[config.mk]
export PLATFORM = ihp-sg13g2
export DESIGN_NAME = sram_avn_arbiter
export DESIGN_NICKNAME = d
export VERILOG_FILES = /design/src/rtl/sram_arb_pkg.sv /design/src/rtl/sram_arb_tag_pipe.sv /design/src/rtl/sram_avn_arbiter.sv
export SDC_FILE = /design/constraint.sdc
export NUM_CORES = 1
export LEC_CHECK = 0
export BUFFER_PORTS_ARGS = -buffer_cell sg13g2_buf_2
export CAP_MARGIN = 0
export CORE_UTILIZATION = 42
export CTS_BUF_LIST = sg13g2_buf_4 sg13g2_buf_8 sg13g2_buf_16
export DETAILED_ROUTE_END_ITERATION = 8
export GPL_TIMING_DRIVEN = 0
export PLACE_DENSITY = 0.78
export REMOVE_ABC_BUFFERS = 1
export SLEW_MARGIN = 5
export SYNTH_ARGS = -nofsm -noshare
export SYNTH_HDL_FRONTEND = slang
export SYNTH_HIERARCHICAL = 1
export SYNTH_SLANG_ARGS = --single-unit
[constraint.sdc]
create_clock -name sys_clk -period 0.8 [get_ports sys_clk]
set_input_delay 0.16 -clock sys_clk [delete_from_list [all_inputs] [get_ports sys_clk]]
set_output_delay 0.16 -clock sys_clk [all_outputs]
set_load 0.03 [all_outputs]
[src/rtl/sram_arb_pkg.sv]
`default_nettype none
// ============================================================================
// Module      : sram_arb_pkg
// Description : Shared types for the two-master SRAM Avalon-MM arbiter
//               (master identifiers and read-tag record).
// Revision    : 1.0 - initial release
// ============================================================================
package sram_arb_pkg;

  localparam int NUM_MASTERS = 2;

  typedef enum logic {
    ARB_M0 = 1'b0,
    ARB_M1 = 1'b1
  } arb_id_t;

  typedef struct packed {
    logic    valid;
    arb_id_t id;
  } rd_tag_t;

endpackage
`default_nettype wire

[src/rtl/sram_arb_tag_pipe.sv]
`default_nettype none
// ============================================================================
// Module      : sram_arb_tag_pipe
// Description : READ_LAT-deep shift register of read tags. The tag leaving
//               the last stage lines up with the SRAM read data.
// Revision    : 1.0 - initial release
// ============================================================================
module sram_arb_tag_pipe
  import sram_arb_pkg::*;
#(
  parameter int READ_LAT = 2
) (
  input  logic    clk_i,
  input  logic    rst_i,
  input  rd_tag_t tag_i,
  output rd_tag_t tag_o
);

  rd_tag_t stage_q [READ_LAT];

  // Advance every tag one stage per cycle; reset discards all in-flight tags
  always_ff @(posedge clk_i) begin
    if (rst_i) begin
      for (int i = 0; i < READ_LAT; i++) begin
        stage_q[i] <= '0;
      end
    end else begin
      stage_q[0] <= tag_i;
      for (int i = 1; i < READ_LAT; i++) begin
        stage_q[i] <= stage_q[i-1];
      end
    end
  end

  assign tag_o = stage_q[READ_LAT-1];

endmodule
`default_nettype wire

[src/rtl/sram_avn_arbiter.sv]
`default_nettype none
// ============================================================================
// Module      : sram_avn_arbiter
// Description : Two-master Avalon-MM arbiter in front of one SRAM controller.
//               m0 (display reader) has fixed priority over m1 (pixel
//               source). One registered command per cycle; read data is
//               steered back to the issuer through a tag pipeline.
//               Optional macro SRAM_ARB_STARVE_GUARD_EN forces a grant to m1
//               after STARVE_MAX consecutive denied cycles.
// Revision    : 1.0 - initial release
// ============================================================================
module sram_avn_arbiter
  import sram_arb_pkg::*;
#(
  parameter int AVN_AW     = 18,
  parameter int AVN_DW     = 16,
  parameter int READ_LAT   = 2,
  parameter int STARVE_MAX = 8
) (
  input  logic                sys_clk,
  input  logic                sys_rst,
  input  logic                m0_avn_read,
  input  logic [AVN_AW-1:0]   m0_avn_address,
  output logic                m0_avn_waitrequest,
  output logic [AVN_DW-1:0]   m0_avn_readdata,
  output logic                m0_avn_readdatavalid,
  input  logic                m1_avn_read,
  input  logic                m1_avn_write,
  input  logic [AVN_AW-1:0]   m1_avn_address,
  input  logic [AVN_DW-1:0]   m1_avn_writedata,
  input  logic [AVN_DW/8-1:0] m1_avn_byteenable,
  output logic                m1_avn_waitrequest,
  output logic [AVN_DW-1:0]   m1_avn_readdata,
  output logic                m1_avn_readdatavalid,
  output logic                sram_avn_read,
  output logic                sram_avn_write,
  output logic [AVN_AW-1:0]   sram_avn_address,
  output logic [AVN_DW-1:0]   sram_avn_writedata,
  output logic [AVN_DW/8-1:0] sram_avn_byteenable,
  input  logic [AVN_DW-1:0]   sram_avn_readdata
);

  localparam int BEW = AVN_DW / 8;

  if (READ_LAT < 1) begin : g_bad_read_lat
    $error("READ_LAT must be at least 1");
  end
  if (STARVE_MAX < 1) begin : g_bad_starve_max
    $error("STARVE_MAX must be at least 1");
  end

  logic                   m0_req;
  logic                   m1_req;
  logic                   starve_force;
  logic [NUM_MASTERS-1:0] grant;

  logic              cmd_rd_q,   cmd_rd_d;
  logic              cmd_wr_q,   cmd_wr_d;
  logic [AVN_AW-1:0] cmd_addr_q, cmd_addr_d;
  logic [AVN_DW-1:0] cmd_wd_q,   cmd_wd_d;
  logic [BEW-1:0]    cmd_be_q,   cmd_be_d;
  arb_id_t           cmd_id_q,   cmd_id_d;

  rd_tag_t tag_in;
  rd_tag_t tag_out;

  assign m0_req = m0_avn_read;
  assign m1_req = m1_avn_read | m1_avn_write;

`ifdef SRAM_ARB_STARVE_GUARD_EN
  localparam int CNT_W = $clog2(STARVE_MAX + 1);

  logic [CNT_W-1:0] starve_cnt_q, starve_cnt_d;

  assign starve_force = (starve_cnt_q == CNT_W'(STARVE_MAX));

  // Count consecutive cycles in which m1 asks but is refused
  always_comb begin
    starve_cnt_d = '0;
    if (m1_req && !grant[ARB_M1]) begin
      starve_cnt_d = starve_cnt_q + CNT_W'(1);
    end
  end

  // Starvation counter register
  always_ff @(posedge sys_clk) begin
    if (sys_rst) begin
      starve_cnt_q <= '0;
    end else begin
      starve_cnt_q <= starve_cnt_d;
    end
  end
`else
  assign starve_force = 1'b0;
`endif

  // Same-cycle grant: m1 wins when m0 is idle or m1 has starved long enough
  always_comb begin
    grant = '0;
    if (!sys_rst) begin
      if (m1_req && (!m0_req || starve_force)) begin
        grant[ARB_M1] = 1'b1;
      end else if (m0_req) begin
        grant[ARB_M0] = 1'b1;
      end
    end
  end

  assign m0_avn_waitrequest = ~grant[ARB_M0];
  assign m1_avn_waitrequest = ~grant[ARB_M1];

  // Next command: load the winner's transfer, otherwise idle with fields held
  always_comb begin
    cmd_rd_d   = 1'b0;
    cmd_wr_d   = 1'b0;
    cmd_addr_d = cmd_addr_q;
    cmd_wd_d   = cmd_wd_q;
    cmd_be_d   = cmd_be_q;
    cmd_id_d   = cmd_id_q;
    if (grant[ARB_M0]) begin
      cmd_rd_d   = 1'b1;
      cmd_addr_d = m0_avn_address;
      cmd_wd_d   = '0;
      cmd_be_d   = '1;
      cmd_id_d   = ARB_M0;
    end else if (grant[ARB_M1]) begin
      // An illegal read+write from m1 is issued as a write
      cmd_wr_d   = m1_avn_write;
      cmd_rd_d   = m1_avn_read & ~m1_avn_write;
      cmd_addr_d = m1_avn_address;
      cmd_wd_d   = m1_avn_writedata;
      cmd_be_d   = m1_avn_byteenable;
      cmd_id_d   = ARB_M1;
    end
  end

  // Command register presented to the SRAM controller
  always_ff @(posedge sys_clk) begin
    if (sys_rst) begin
      cmd_rd_q   <= 1'b0;
      cmd_wr_q   <= 1'b0;
      cmd_addr_q <= '0;
      cmd_wd_q   <= '0;
      cmd_be_q   <= '0;
      cmd_id_q   <= ARB_M0;
    end else begin
      cmd_rd_q   <= cmd_rd_d;
      cmd_wr_q   <= cmd_wr_d;
      cmd_addr_q <= cmd_addr_d;
      cmd_wd_q   <= cmd_wd_d;
      cmd_be_q   <= cmd_be_d;
      cmd_id_q   <= cmd_id_d;
    end
  end

  assign sram_avn_read       = cmd_rd_q;
  assign sram_avn_write      = cmd_wr_q;
  assign sram_avn_address    = cmd_addr_q;
  assign sram_avn_writedata  = cmd_wd_q;
  assign sram_avn_byteenable = cmd_be_q;

  assign tag_in = '{valid: cmd_rd_q, id: cmd_id_q};

  sram_arb_tag_pipe #(
    .READ_LAT (READ_LAT)
  ) u_tag_pipe (
    .clk_i (sys_clk),
    .rst_i (sys_rst),
    .tag_i (tag_in),
    .tag_o (tag_out)
  );

  assign m0_avn_readdatavalid = tag_out.valid & (tag_out.id == ARB_M0);
  assign m1_avn_readdatavalid = tag_out.valid & (tag_out.id == ARB_M1);
  assign m0_avn_readdata      = sram_avn_readdata;
  assign m1_avn_readdata      = sram_avn_readdata;

endmodule
`default_nettype wire
* Word level (Yosys, flattened, before mapping)
Memories as Yosys holds them, arrays and structs flattened. Index checks and enable logic that the tools add are counted.
Word-level totals: RAM bits 4, input bits 75, memories 1, register bits 39, output and inout port bits 74
Memory list:
- u_tag_pipe.stage_q | words 2, width 2, read ports 2, clocked after memory_dff 0, write ports 2, RTL line sram_arb_tag_pipe.sv:19 | rd_tag_t stage_q [READ_LAT];
Operators by class: multiplexer cells 15, bitwise gates (word level) 10, reductions and logical operators 5
Operators by type and width (count):
- 18-bit two-way mux | 2
- 2-bit two-way mux | 5
- 1-bit two-way mux | 8
- 1-bit inverter | 4
- 1-bit AND | 3
- 1-bit bitwise OR | 3
- 3-bit OR reduction | 1
- 2-bit nonzero test | 1
- 2-bit OR reduction | 1
- 1-bit logical AND | 1
- 1-bit zero test | 1

* Logic depth before layout (Yosys ltp)
Gate-level depths: netlist of run 1.
depth after elaboration 6, depth in mapped cells 5

* By module
The synthesis of run 1 kept the hierarchy.
By module, submodules not included:
- sram_avn_arbiter | area each 4078.8 sq um, cells each 230, instances 1, seq. area each 1910.6 sq um
- sram_arb_tag_pipe | area each 254.0 sq um, cells each 11, instances 1, seq. area each 196.0 sq um

* Worst setup path after synthesis of run 1
Ideal clock, no wire load.
kind in2out, start input port m0_avn_read, end output port m1_avn_waitrequest, data required time 0.640 ns, arrival 0.615 ns, stages 4, setup slack 0.025 ns, buffers on the path 2, cell sequence buf_8 -> or2_1 -> buf_4 -> nand2b_1
Between the ends: word-level cells in the longest chain between the ends 5
RTL lines:
- start, declared | RTL line sram_avn_arbiter.sv:22 | input logic m0_avn_read,
- 1-bit zero test | RTL line sram_avn_arbiter.sv:101 | if (m1_req && (!m0_req || starve_force)) begin
- 1-bit logical AND | RTL line sram_avn_arbiter.sv:101
- 1-bit two-way mux | RTL line sram_avn_arbiter.sv:101
- 2-bit two-way mux | RTL line sram_avn_arbiter.sv:100 | if (!sys_rst) begin
- 1-bit inverter (no line)
- end, declared | RTL line sram_avn_arbiter.sv:32 | output logic m1_avn_waitrequest,
Every way passes these cells.

* Worst setup path in the final report of run 1
Ends and elaborated chain as after synthesis.

==> results of run 1 <==
[final cells by class]
class                      instances  area (sq um)  area share, %
inverter                           2          10.9          0.198
clock inverter                     5          27.2          0.494
multi-input combinational        141          1540           27.9
timing repair buffer             132          1380           25.1
sequential                        43          2110           38.3
clock buffer                       9           131           2.37
tie                               43           312           5.67
[layer usage]
metal   vias up  track usage [%]  part of all wire (%)  wire (microns)
Metal3       13             11.9                    44            4390
Metal1     1034                -                     -               -
Metal5        -                0                     0               0
Metal2      847             18.2                    55            5490
Metal4        0                0                  0.43              43
[worst reg2reg max path: stages (launching register included)]
cell and delay (ps):
dfrbpq_1 200, nor3_1 50, nor4_1 160
[what timing repair did]
action                                  CTS  global route
setup buffers                             4             0
hold endpoints to repair                  0             0
pin swaps                                 1             0
cloned                                    0             0
hold buffers                              0             0
gates resized for setup                  31            11
endpoints found under the setup margin   35            16
[flip-flops by register name, indices dropped and copies added, names as in the netlist]
| signal | cells |
|---|---|
| sram_avn_address | 18 |
| sram_avn_writedata | 16 |
| u_tag_pipe/stage_q | 4 |
| sram_avn_byteenable | 2 |
| cmd_id_q | 1 |
| sram_avn_read | 1 |
| sram_avn_write | 1 |
[worst min-delay path by stage]
stage	startpoint	end	slack, ps	cells past startpoint
after floorplan	sys_rst	u_tag_pipe/stage_q[0][0]$_SDFF_PP0_	210	1
after global placement	u_tag_pipe/stage_q[0][0]$_SDFF_PP0_	u_tag_pipe/stage_q[0][2]$_SDFF_PP0_	250	1
after detailed placement	u_tag_pipe/stage_q[0][0]$_SDFF_PP0_	u_tag_pipe/stage_q[0][2]$_SDFF_PP0_	250	1
after CTS	m1_avn_writedata[14]	sram_avn_writedata[14]$_SDFFE_PP0P_	90	3
after global routing	m1_avn_writedata[13]	sram_avn_writedata[13]$_SDFFE_PP0P_	80	3
final	m1_avn_writedata[14]	sram_avn_writedata[14]$_SDFFE_PP0P_	100	3
[cell usage after synthesis]
| cell | instances |
|---|---|
| nand2_1 | 32 |
| nor2b_1 | 23 |
| buf_1 | 35 |
| buf_2 | 1 |
| buf_16 | 3 |
| tiehi | 2 |
| nand2b_1 | 2 |
| nor2_1 | 1 |
| a21oi_2 | 9 |
| inv_1 | 2 |
| buf_4 | 6 |
| nor3_1 | 28 |
| nor2_2 | 2 |
| or2_1 | 2 |
| and2_1 | 1 |
| nor3_2 | 14 |
| nor4_1 | 7 |
| buf_8 | 8 |
| dfrbpq_1 | 43 |
| nor4_2 | 11 |
| a21oi_1 | 9 |
[through the flow]
step	setup TNS [ps]	hold slack [ps]	total power [mW]	cells	instance area, sq um
after detailed placement	-11980	252	3.70	358	5070
final	-95.5	103	4.66	375	5510
after global routing	-421	79.1	4.86	375	5510
after floorplan	-6790	213	3.39	229	3960
after global placement	-22140	247	3.65	329	4860
after CTS	-117	89.0	4.70	375	5450
[cell families (layout without fill, tap and decap cells)]
family	Yosys count	after routing	share of synthesized area, %
flops	43	43	48.6
buf+inv	55	148	15.8
simple gates	123	123	30.3
compound gates	18	18	4.90
other cells	2	43	0.335
[power by group]
part           switching (mW)  internal (mW)  total, mW
Sequential             0.0388           3.03       3.07
Clock                   0.507          0.433      0.940
Combinational           0.357          0.296      0.653
Total                   0.903           3.76       4.66
==> summary.md, run 1 <==
| Metric | Value |
|---|---|
| Synth warn | 4 |
| Pwr/cell area | between 800 and 900 nW/um^2 |
| Row cnt | 26 |
| Final Skew | 4.15 ps |
| Antenna violations before repair | 0 |
| Number of well taps | 0 |
| Commonest non-fill, non-tap cell in the layout | buf_2 |
| Setup WS post-layout | -71.4 ps |
| Largest net degree at the start of global routing | 9 |
| Worst R2R End | sram_avn_address[1]$_SDFFE_PP0P_ |
| Worst EP arrival | 710 ps |
| Maxcap violations | 0 |
| Final setup violation count | 2 |
| CTS Sinks | 43 |
| Post-synthesis cell area | 4330 sq um |
| Pre-antenna DRT Iters | 5 |
| H-tree depth | 3 |
| DRC violations left | 0 |
| Max-fanout violation count | 0 |
| TritonCTS buffer count | 9 |
| DP HPWL | 7.85 mm |
| Most frequent cells in the layout | buf_2 (99), tiehi (43), dfrbpq_1 (42) |
| Max Slew Vio Count | 0 |
| Gpl congestion | 0.563 |
| Delay-heaviest family, CP | buffers and inverters |
| Slew margin rel. | about nine tenths |
| Final hold violation count | 0 |
| Worst setup path startpoint | m0_avn_read |
| Overall routing resource usage | under 10% |
| Most common cell on crit path | buf_8 |
| Synth unique cells | 21 |
| Critical Path RT | 640 ps |
| RSZ-0062 raised after global routing | true |
| CTS tree | built |
| Routed WL per cell | roughly 26 microns |
| CTS root buffer | buf_4 |
| Critical Path Stages | 6 |
| Worst Tran Pin Value | 241 ps |
| Synth top area share | 48.6% |
| Crit end category | output pin |
| Crit path buf inv count | 4 |
| Chip Width | 137 microns |
| Clk Latency, worst-skew pair | 230 ps |
| Sequential-to-total area share from yosys stat | 48.6% |
| R2R depth | 2 |
| Post-route ant nets | 0 |
| Place WS | -555 ps |
| Die ar. | 18,700 sq um |
| Global route total overflow | 0 |
| # diodes | 0 |
| Area grow syn2layout | 27.1% |
| CTS clk-pin slew, worst paths | 50 ps |
| Final Util | 55.3% |
| Vias in the first global route | ~2,100 |
| Crit Path Max Fanout | 3 |
| Final Cycle Share | 109% |
| CTS max path bufs | 2 |
| Core Area | 9950 sq um |
| Critical-path cell list | buf_16, buf_8, or2_2, buf_8, nand2b_2, buf_8 |
| Fmax | between 1000 and 1500 MHz |
| FF-to-FF setup slack | 240 ps |
| Final Critical Period | 871 ps |
| Lkg Pwr | 307 nW |
| Total Wirelength | ~9.9 mm |
| DR vias | about 1,900 |
| Cell count after synthesis | 241 |
| Die height | 137 microns |
| Hold Path Class | input pin to flip-flop |
| Violated checks | setup timing |
| Port Buffers | 100 |
| Yosys reg bits | 43 |
| Initial Util | 43.5% |
| RR Startpoint | sram_avn_address[1]$_SDFFE_PP0P_ |
| Max stage delay cell, worst path | or2_2 |
| Fill count | 583 |
| Worst setup path end | m1_avn_waitrequest |
| Final net count | 447 |
| Status | finished, violations left |
| Crit Path Class | input pin to output pin |
| Dominant cells by area after synthesis | dfrbpq_1 (49%), buf_1 (5.9%), nor3_1 (5.9%), nor4_2 (5.5%), nand2_1 (5.4%) |
| 1st-iter DRT viols | 70 |
| Critical Path Source Type | input pin |
| CP peak stage delay | 140 ps |
| Syn avg cell area | around 18 sq um |
| Global-route wire length before repair | around 15 mm |
| Ports | 149 |
| Via-to-Cell Ratio | 5.05 |
| Maximum vdd drop | 6450 uV |
| Share of layout cells above drive strength 1 | 43.2% |
| Area leader, netlist | dfrbpq_1 |
Note: power is estimated with default switching activity, not from simulation.
==> run 2, diff against run 1 <==
CORE_MARGIN = 30   (was default)
==> run 2 against run 1 <==
Compared with the run above:
- the run still ends with setup timing unresolved
- utilization is 0.60 points higher
- power grew 0.28%
- non-clock buffer count up 8
- flip-flop and latch count did not move
- clock skew is essentially flat
- largest cell class unchanged
- highest routed layer unchanged
==> summary.md, run 2 (synthesis results as in run 1) <==
| Metric | Value |
|---|---|
| Ports | about 150 |
| Max stage delay cell, worst path | or2_2 |
| DP HPWL | 9.06 mm |
| Fmax | about 1200 MHz |
| Maximum vdd drop | ~6400 uV |
| Core Area | 9950 sq um |
| Commonest non-fill, non-tap cell in the layout | buf_2 |
| Max Slew Vio Count | 0 |
| CTS Sinks | 43 |
| Most frequent cells in the layout | buf_2 (109), dfrbpq_1 (43), tiehi (43) |
| Routed WL per cell | 29.3 microns |
| Final hold violation count | 0 |
| Crit Path Max Fanout | 3 |
| Setup WS post-layout | -66.3 ps |
| Post-route ant nets | 0 |
| Number of well taps | 0 |
| Worst EP arrival | 710 ps |
| Die height | approximately 160 microns |
| Hold Slack | 103 ps |
| Delay-heaviest family, CP | buffers and inverters |
| CTS tree | built |
| R2R depth | 2 |
| Chip Width | roughly 160 microns |
| Final Util | between 50% and 60% |
| Final Skew | around 4.0 ps |
| # diodes | 0 |
| 1st-iter DRT viols | 68 |
| Final Cycle Share | 108% |
| DR vias | 1,938 |
| Pwr/cell area | 840 nW/um^2 |
| Hold Path Class | input pin to flip-flop |
| Largest net degree at the start of global routing | 9 |
| Share of layout cells above drive strength 1 | 44.1% |
| CTS max path bufs | 2 |
| Crit path buf inv count | 4 |
| Worst setup path end | m1_avn_waitrequest |
| Initial Util | 43.5% |
| Worst Tran Pin Value | ~220 ps |
| Final Critical Period | 866 ps |
| Fill count | 574 |
| Gpl congestion | 0.542 |
| Critical Path RT | 640 ps |
| Final net count | 455 |
| RR Startpoint | sram_avn_address[2]$_SDFFE_PP0P_ |
| Most common cell on crit path | buf_16 |
| Hold_buf cts | 0 |
| Area of the multi-input gates | about 1500 sq um |
| Violated checks | setup timing |
| Lkg Pwr | 306 nW |
| Vias in the first global route | around 2,100 |
| Clk Latency, worst-skew pair | 230 ps |
| Maxcap violations | 0 |
| Pre-antenna DRT Iters | 4 |
| Final setup violation count | 1 |
| Row cnt | 26 |
| Area grow syn2layout | 28.5% |
| Crit end category | output pin |
| Critical Path Stages | 6 |
| Port Buffers | 100 |
| CTS root buffer | buf_4 |
| Total Wirelength | 11.2 mm |
| H-tree depth | 3 |
| Overall routing resource usage | 5.73% |
| RSZ-0062 raised after global routing | true |
| Max-fanout violation count | 0 |
| TritonCTS buffer count | 9 |
| Die ar. | 26,100 sq um |
| Via-to-Cell Ratio | 5.06 |
| Crit Path Class | input pin to output pin |
| CTS clk-pin slew, worst paths | around 40 ps |
| CP peak stage delay | 140 ps |
| DRC violations left | 0 |
| Register Area | 2110 sq um |
| Max FFs per register | 18 |
| Critical-path cell list | buf_16, buf_16, buf_16, or2_2, nand2b_1, buf_8 |
| Worst setup path startpoint | m0_avn_read |
| Global-route wire length before repair | 16.1 mm |
| Worst R2R End | sram_avn_address[2]$_SDFFE_PP0P_ |
| Critical Path Source Type | input pin |
| Antenna violations before repair | 0 |
| Post-route setup TNS | -66.3 ps |
| Status | finished, violations left |
| Slew margin rel. | 91.4% |
| Global route total overflow | 0 |
| FF-to-FF setup slack | 260 ps |
run 2: cell count changes in the layout (fill, tap and decap cells not counted):
| cell | previous run | this run |
|---|---|---|
| dfrbpq_1 | 42 | 43 |
| buf_2 | 99 | 109 |
| nand2b_2 | 1 | 0 |
| dfrbpq_2 | 1 | 0 |
| buf_1 | 19 | 17 |
| buf_16 | 2 | 3 |
| buf_4 | 12 | 15 |
| nor2b_2 | 1 | 0 |
| nor2b_1 | 22 | 23 |
| buf_8 | 9 | 5 |
| nand2b_1 | 1 | 2 |
run 2: stage by stage:
| stage | power (mW) | cells | instance area (sq um) | setup WS, ps |
|---|---|---|---|---|
| 2_1_floorplan | 3.39 | 229 | 3960 | -338 |
| 3_3_place_gp | 3.66 | 329 | 4860 | -820 |
| 3_5_place_dp | 3.71 | 358 | 5070 | -528 |
| 4_1_cts | 4.71 | 378 | 5490 | -82.7 |
| 5_1_grt | 4.85 | 383 | 5570 | -104 |
| 6_report | 4.67 | 383 | 5570 | -66.3 |
run 2: final cells by class:
class	instances	area share [%]
Timing Repair Buffer	140	26.1
Clock inverter	5	0.489
Sequential cell	43	37.8
Inverter	2	0.196
Clock buffer	9	2.35
Tie cell	43	5.60
Multi-Input combinational cell	141	27.4
run 2: worst min-delay path by stage:
stage | startpoint | end | slack [ps] | cells past startpoint
finish | m1_avn_writedata[13] | sram_avn_writedata[13]$_SDFFE_PP0P_ | 100 | 3
global route | m1_avn_writedata[3] | sram_avn_writedata[3]$_SDFFE_PP0P_ | 80 | 3
CTS | m1_avn_writedata[13] | sram_avn_writedata[13]$_SDFFE_PP0P_ | 90 | 3
detailed placement | u_tag_pipe/stage_q[0][1]$_SDFF_PP0_ | u_tag_pipe/stage_q[0][3]$_SDFF_PP0_ | 250 | 1
global placement | u_tag_pipe/stage_q[0][0]$_SDFF_PP0_ | u_tag_pipe/stage_q[0][2]$_SDFF_PP0_ | 250 | 1
floorplan | sys_rst | u_tag_pipe/stage_q[0][0]$_SDFF_PP0_ | 210 | 1
run 2: what timing repair did:
action / CTS / global route
setup endpoints to repair: 38 / 15
pin swaps: 3 / 1
setup buffers: 8 / 5
resized for setup: 37 / 8
run 2: power by group:
part	switching [mW]	internal, mW
clock	0.500	0.432
sequential	0.0403	3.03
combinational	0.366	0.305
run 2: per-layer routing:
metal	wire length, microns	GRT usage [%]	vias to the layer above
Metal4	116	0	0
Metal3	4860	9.14	17
Metal1	-	-	1052
Metal5	0	0	-
Metal2	6220	14.4	869
run 2: worst register-to-register path: stages (launching register included):
cell and delay, ps:
dfrbpq_1 190, nor3_1 50, nor4_1 150
==> run 3, diff against run 2 <==
ABC_AREA = 1   (was default)
PLACE_DENSITY = 0.79   (was 0.78)
==> run 3 against run 2 <==
Compared with the run above:
- clock skew decreased by 1.5 ps
- synthesized cell count rose by 33%
- the flow still finishes with violations (setup timing)
- non-clock buffer count up 3
- count of clock-buffer cells in the layout is the same
- first-iteration DRC count grew 62%
- via count grew 18%
- critical path depth is 1 higher
- area after synthesis down 1.7%
- utilization up 3.4 points
- clock power decreased by 1%
==> summary.md, run 3 <==
| Metric | Value |
|---|---|
| H-tree depth | 3 |
| Post-synthesis cell area | 4260 sq um |
| Worst R2R End | sram_avn_address[15]$_SDFFE_PP0P_ |
| DP HPWL | 9.54 mm |
| Area grow syn2layout | 37.3% |
| Final hold violation count | 0 |
| Yosys reg bits | 43 |
| Die ar. | 25,800 sq um |
| Most frequent cells in the layout | buf_2 (101), nand2_1 (60), tiehi (43) |
| Area of the multi-input gates | about 1500 sq um |
| Dominant cells by area after synthesis | dfrbpq_1 (49%), nand2_1 (11%), nand3_1 (7.7%), buf_1 (7.5%), nor2_1 (5.3%) |
| Worst Tran Pin Value | 167 ps |
| GR Util Metal3 | 11.4% |
| Ports | around 150 |
| Pre-antenna DRT Iters | 4 |
| Post-route ant nets | 0 |
| Critical-path cell list | buf_16, buf_16, nor2_2, buf_8, nand2_2, buf_8, buf_16 |
| Fmax | ~1200 MHz |
| Synth top area share | roughly half |
| Antenna violations before repair | 0 |
| Hold path endpoint | sram_avn_writedata[6]$_SDFFE_PP0P_ |
| DRC violations left | 0 |
| Final net count | 540 |
| DP Area | 5290 sq um |
| Delay-heaviest family, CP | buffers and inverters |
| Number of well taps | 0 |
| Gpl congestion | 0.592 |
| Final Cycle Share | 104% |
| Syn avg cell area | 13.3 sq um |
| Largest net degree at the start of global routing | 9 |
| Share of layout cells above drive strength 1 | 31.4% |
| Inst Count DP | between 400 and 500 |
| Worst hold start | m1_avn_writedata[6] |
| Gr busiest metal | Metal2 |
| Global-route wire length before repair | 17.0 mm |
| CP peak stage delay | 90 ps |
| Commonest non-fill, non-tap cell in the layout | buf_2 |
| CTS clk-pin slew, worst paths | 50 ps |
| Port Buffers | 100 |
| Worst EP arrival | 670 ps |
| Via-to-Cell Ratio | 4.88 |
| CTS tree | built |
| Fill count | 550 |
| Most common cell on crit path | buf_16 |
| Place WS | -809 ps |
| Row cnt | 26 |
| Hold_buf cts | 0 |
| Max FFs per register | 18 |
| Final Util | 59.3% |
| Main synth FF type | dfrbpq_1 |
| CTS root buffer | buf_4 |
| Final Skew | about 2.5 ps |
| Area leader, netlist | dfrbpq_1 |
| Cell count after synthesis | 320 |
| 1st-iter DRT viols | 110 |
| Max Slew Vio Count | 0 |
| Total chip power | 4.71 mW |
| Commonest cells in the netlist | nand2_1 (63), buf_1 (44), dfrbpq_1 (43) |
| Top-count cell post-synth | nand2_1 |
| Synth warn | 4 |
| Hold Path Class | input pin to flip-flop |
| CTS Sinks | 43 |
| Crit path buf inv count | 5 |
| Initial Util | 43.2% |
| # diodes | 0 |
| TritonCTS buffer count | 9 |
| DR vias | 2,283 |
| Overall routing resource usage | 6.03% |
| Violated checks | setup timing |
| Pwr/cell area | slightly above 800 nW/um^2 |
| Maxcap violations | 0 |
| Clk Latency, worst-skew pair | 220 ps |
| Routing usage on Metal2 | 12.8% |
| FF-to-FF setup slack | 280 ps |
| Sequential-to-total area share from yosys stat | 49.5% |
| Final setup violation count | 1 |
| Post-route setup TNS | -30.9 ps |
| R2R depth | 4 |
| Setup WS post-layout | -30.9 ps |
| Critical Path RT | 640 ps |
| CTS max path bufs | 2 |
| Core Area | 9860 sq um |
| Synth unique cells | 16 |
| Crit end category | output pin |
| Global route total overflow | 0 |
| Status | finished, violations left |
| Max-fanout violation count | 0 |
| Final std cell area, no fill | about 5800 sq um |
| Register Area | 2110 sq um |
| Slew margin rel. | roughly 93% |
| Crit Path Max Fanout | 4 |
| Final Critical Period | 831 ps |
| Chip Width | approximately 160 microns |
| Lkg Pwr | 286 nW |
| RSZ-0062 raised after global routing | true |
| Vias in the first global route | 2,453 |
| Global-route Metal4 utilization | 0% |
| Final instance count without filler cells | 468 |
| Hold Path Depth | 3 |
| RR Startpoint | sram_avn_address[15]$_SDFFE_PP0P_ |
| Critical Path Source Type | input pin |
| Max stage delay cell, worst path | buf_8 |
| Routed WL per cell | 25.2 microns |
| Hold Slack | 108 ps |
| Maximum vdd drop | roughly 9100 uV |
| Crit Path Class | input pin to output pin |
| Die height | 161 microns |
| Total Wirelength | around 12 mm |
==> run 3: layout make-up <==
type	count	area share, %
clock buffer	9	2.23
sequential	43	36.1
multi-input combinational	186	26.4
timing repair buffer	143	25.6
inverter	39	3.88
tie	43	5.34
clock inverter	5	0.465
==> run 3: report_power, final <==
part,internal (mW),total [mW],switching [mW]
combinational,0.313,0.716,0.404
sequential,3.04,3.07,0.0358
clock,0.432,0.921,0.489
total,3.78,4.71,0.928
==> run 3: metal layers <==
| layer | part of all wire [%] | routed length [microns] | up-vias |
|---|---|---|---|
| Metal1 | - | - | 1236 |
| Metal2 | 48 | 5720 | 1017 |
| Metal3 | 51 | 6000 | 28 |
| Metal4 | 0.74 | 87 | 2 |
| Metal5 | 0.051 | 6 | - |
==> run 3: cells by family (layout without fill, tap and decap cells) <==
logic type             after synthesis  count (layout)  share of synthesized area, %
other                                2              43                         0.341
AND/OR/NAND/NOR                    156             156                          29.6
buffers and inverters               89             196                          14.2
flip-flops                          43              43                          49.5
AO/OA/AOI/OAI                       30              30                          6.39
==> run 3: worst register-to-register path, delay by kind of cell (launching register included) <==
| family | cells | stage delay [ps] |
|---|---|---|
| flip-flops | 1 | 190 |
| AND/OR/NAND/NOR | 3 | 190 |
| buffers and inverters | 1 | 30 |
==> run 3: timing repair <==
| action | in CTS | in global routing |
|---|---|---|
| endpoints found under the setup margin | 39 | 26 |
| gates resized for setup | 43 | 15 |
| setup buffers | 23 | 2 |
| pin swaps | 4 | 3 |
==> run 3: how the worst max path moves through the flow <==
stage / from / end / slack [ps] / cells past startpoint
finish: m0_avn_read / m1_avn_waitrequest / -30 / 7
global route: m0_avn_read / m1_avn_waitrequest / -50 / 7
CTS: m0_avn_read / m1_avn_waitrequest / -110 / 8
detailed placement: m0_avn_read / m1_avn_waitrequest / -810 / 9
global placement: sys_rst / sram_avn_address[7]$_SDFFE_PP0P_ / -840 / 6
floorplan: sys_rst / sram_avn_address[10]$_SDFFE_PP0P_ / -370 / 5
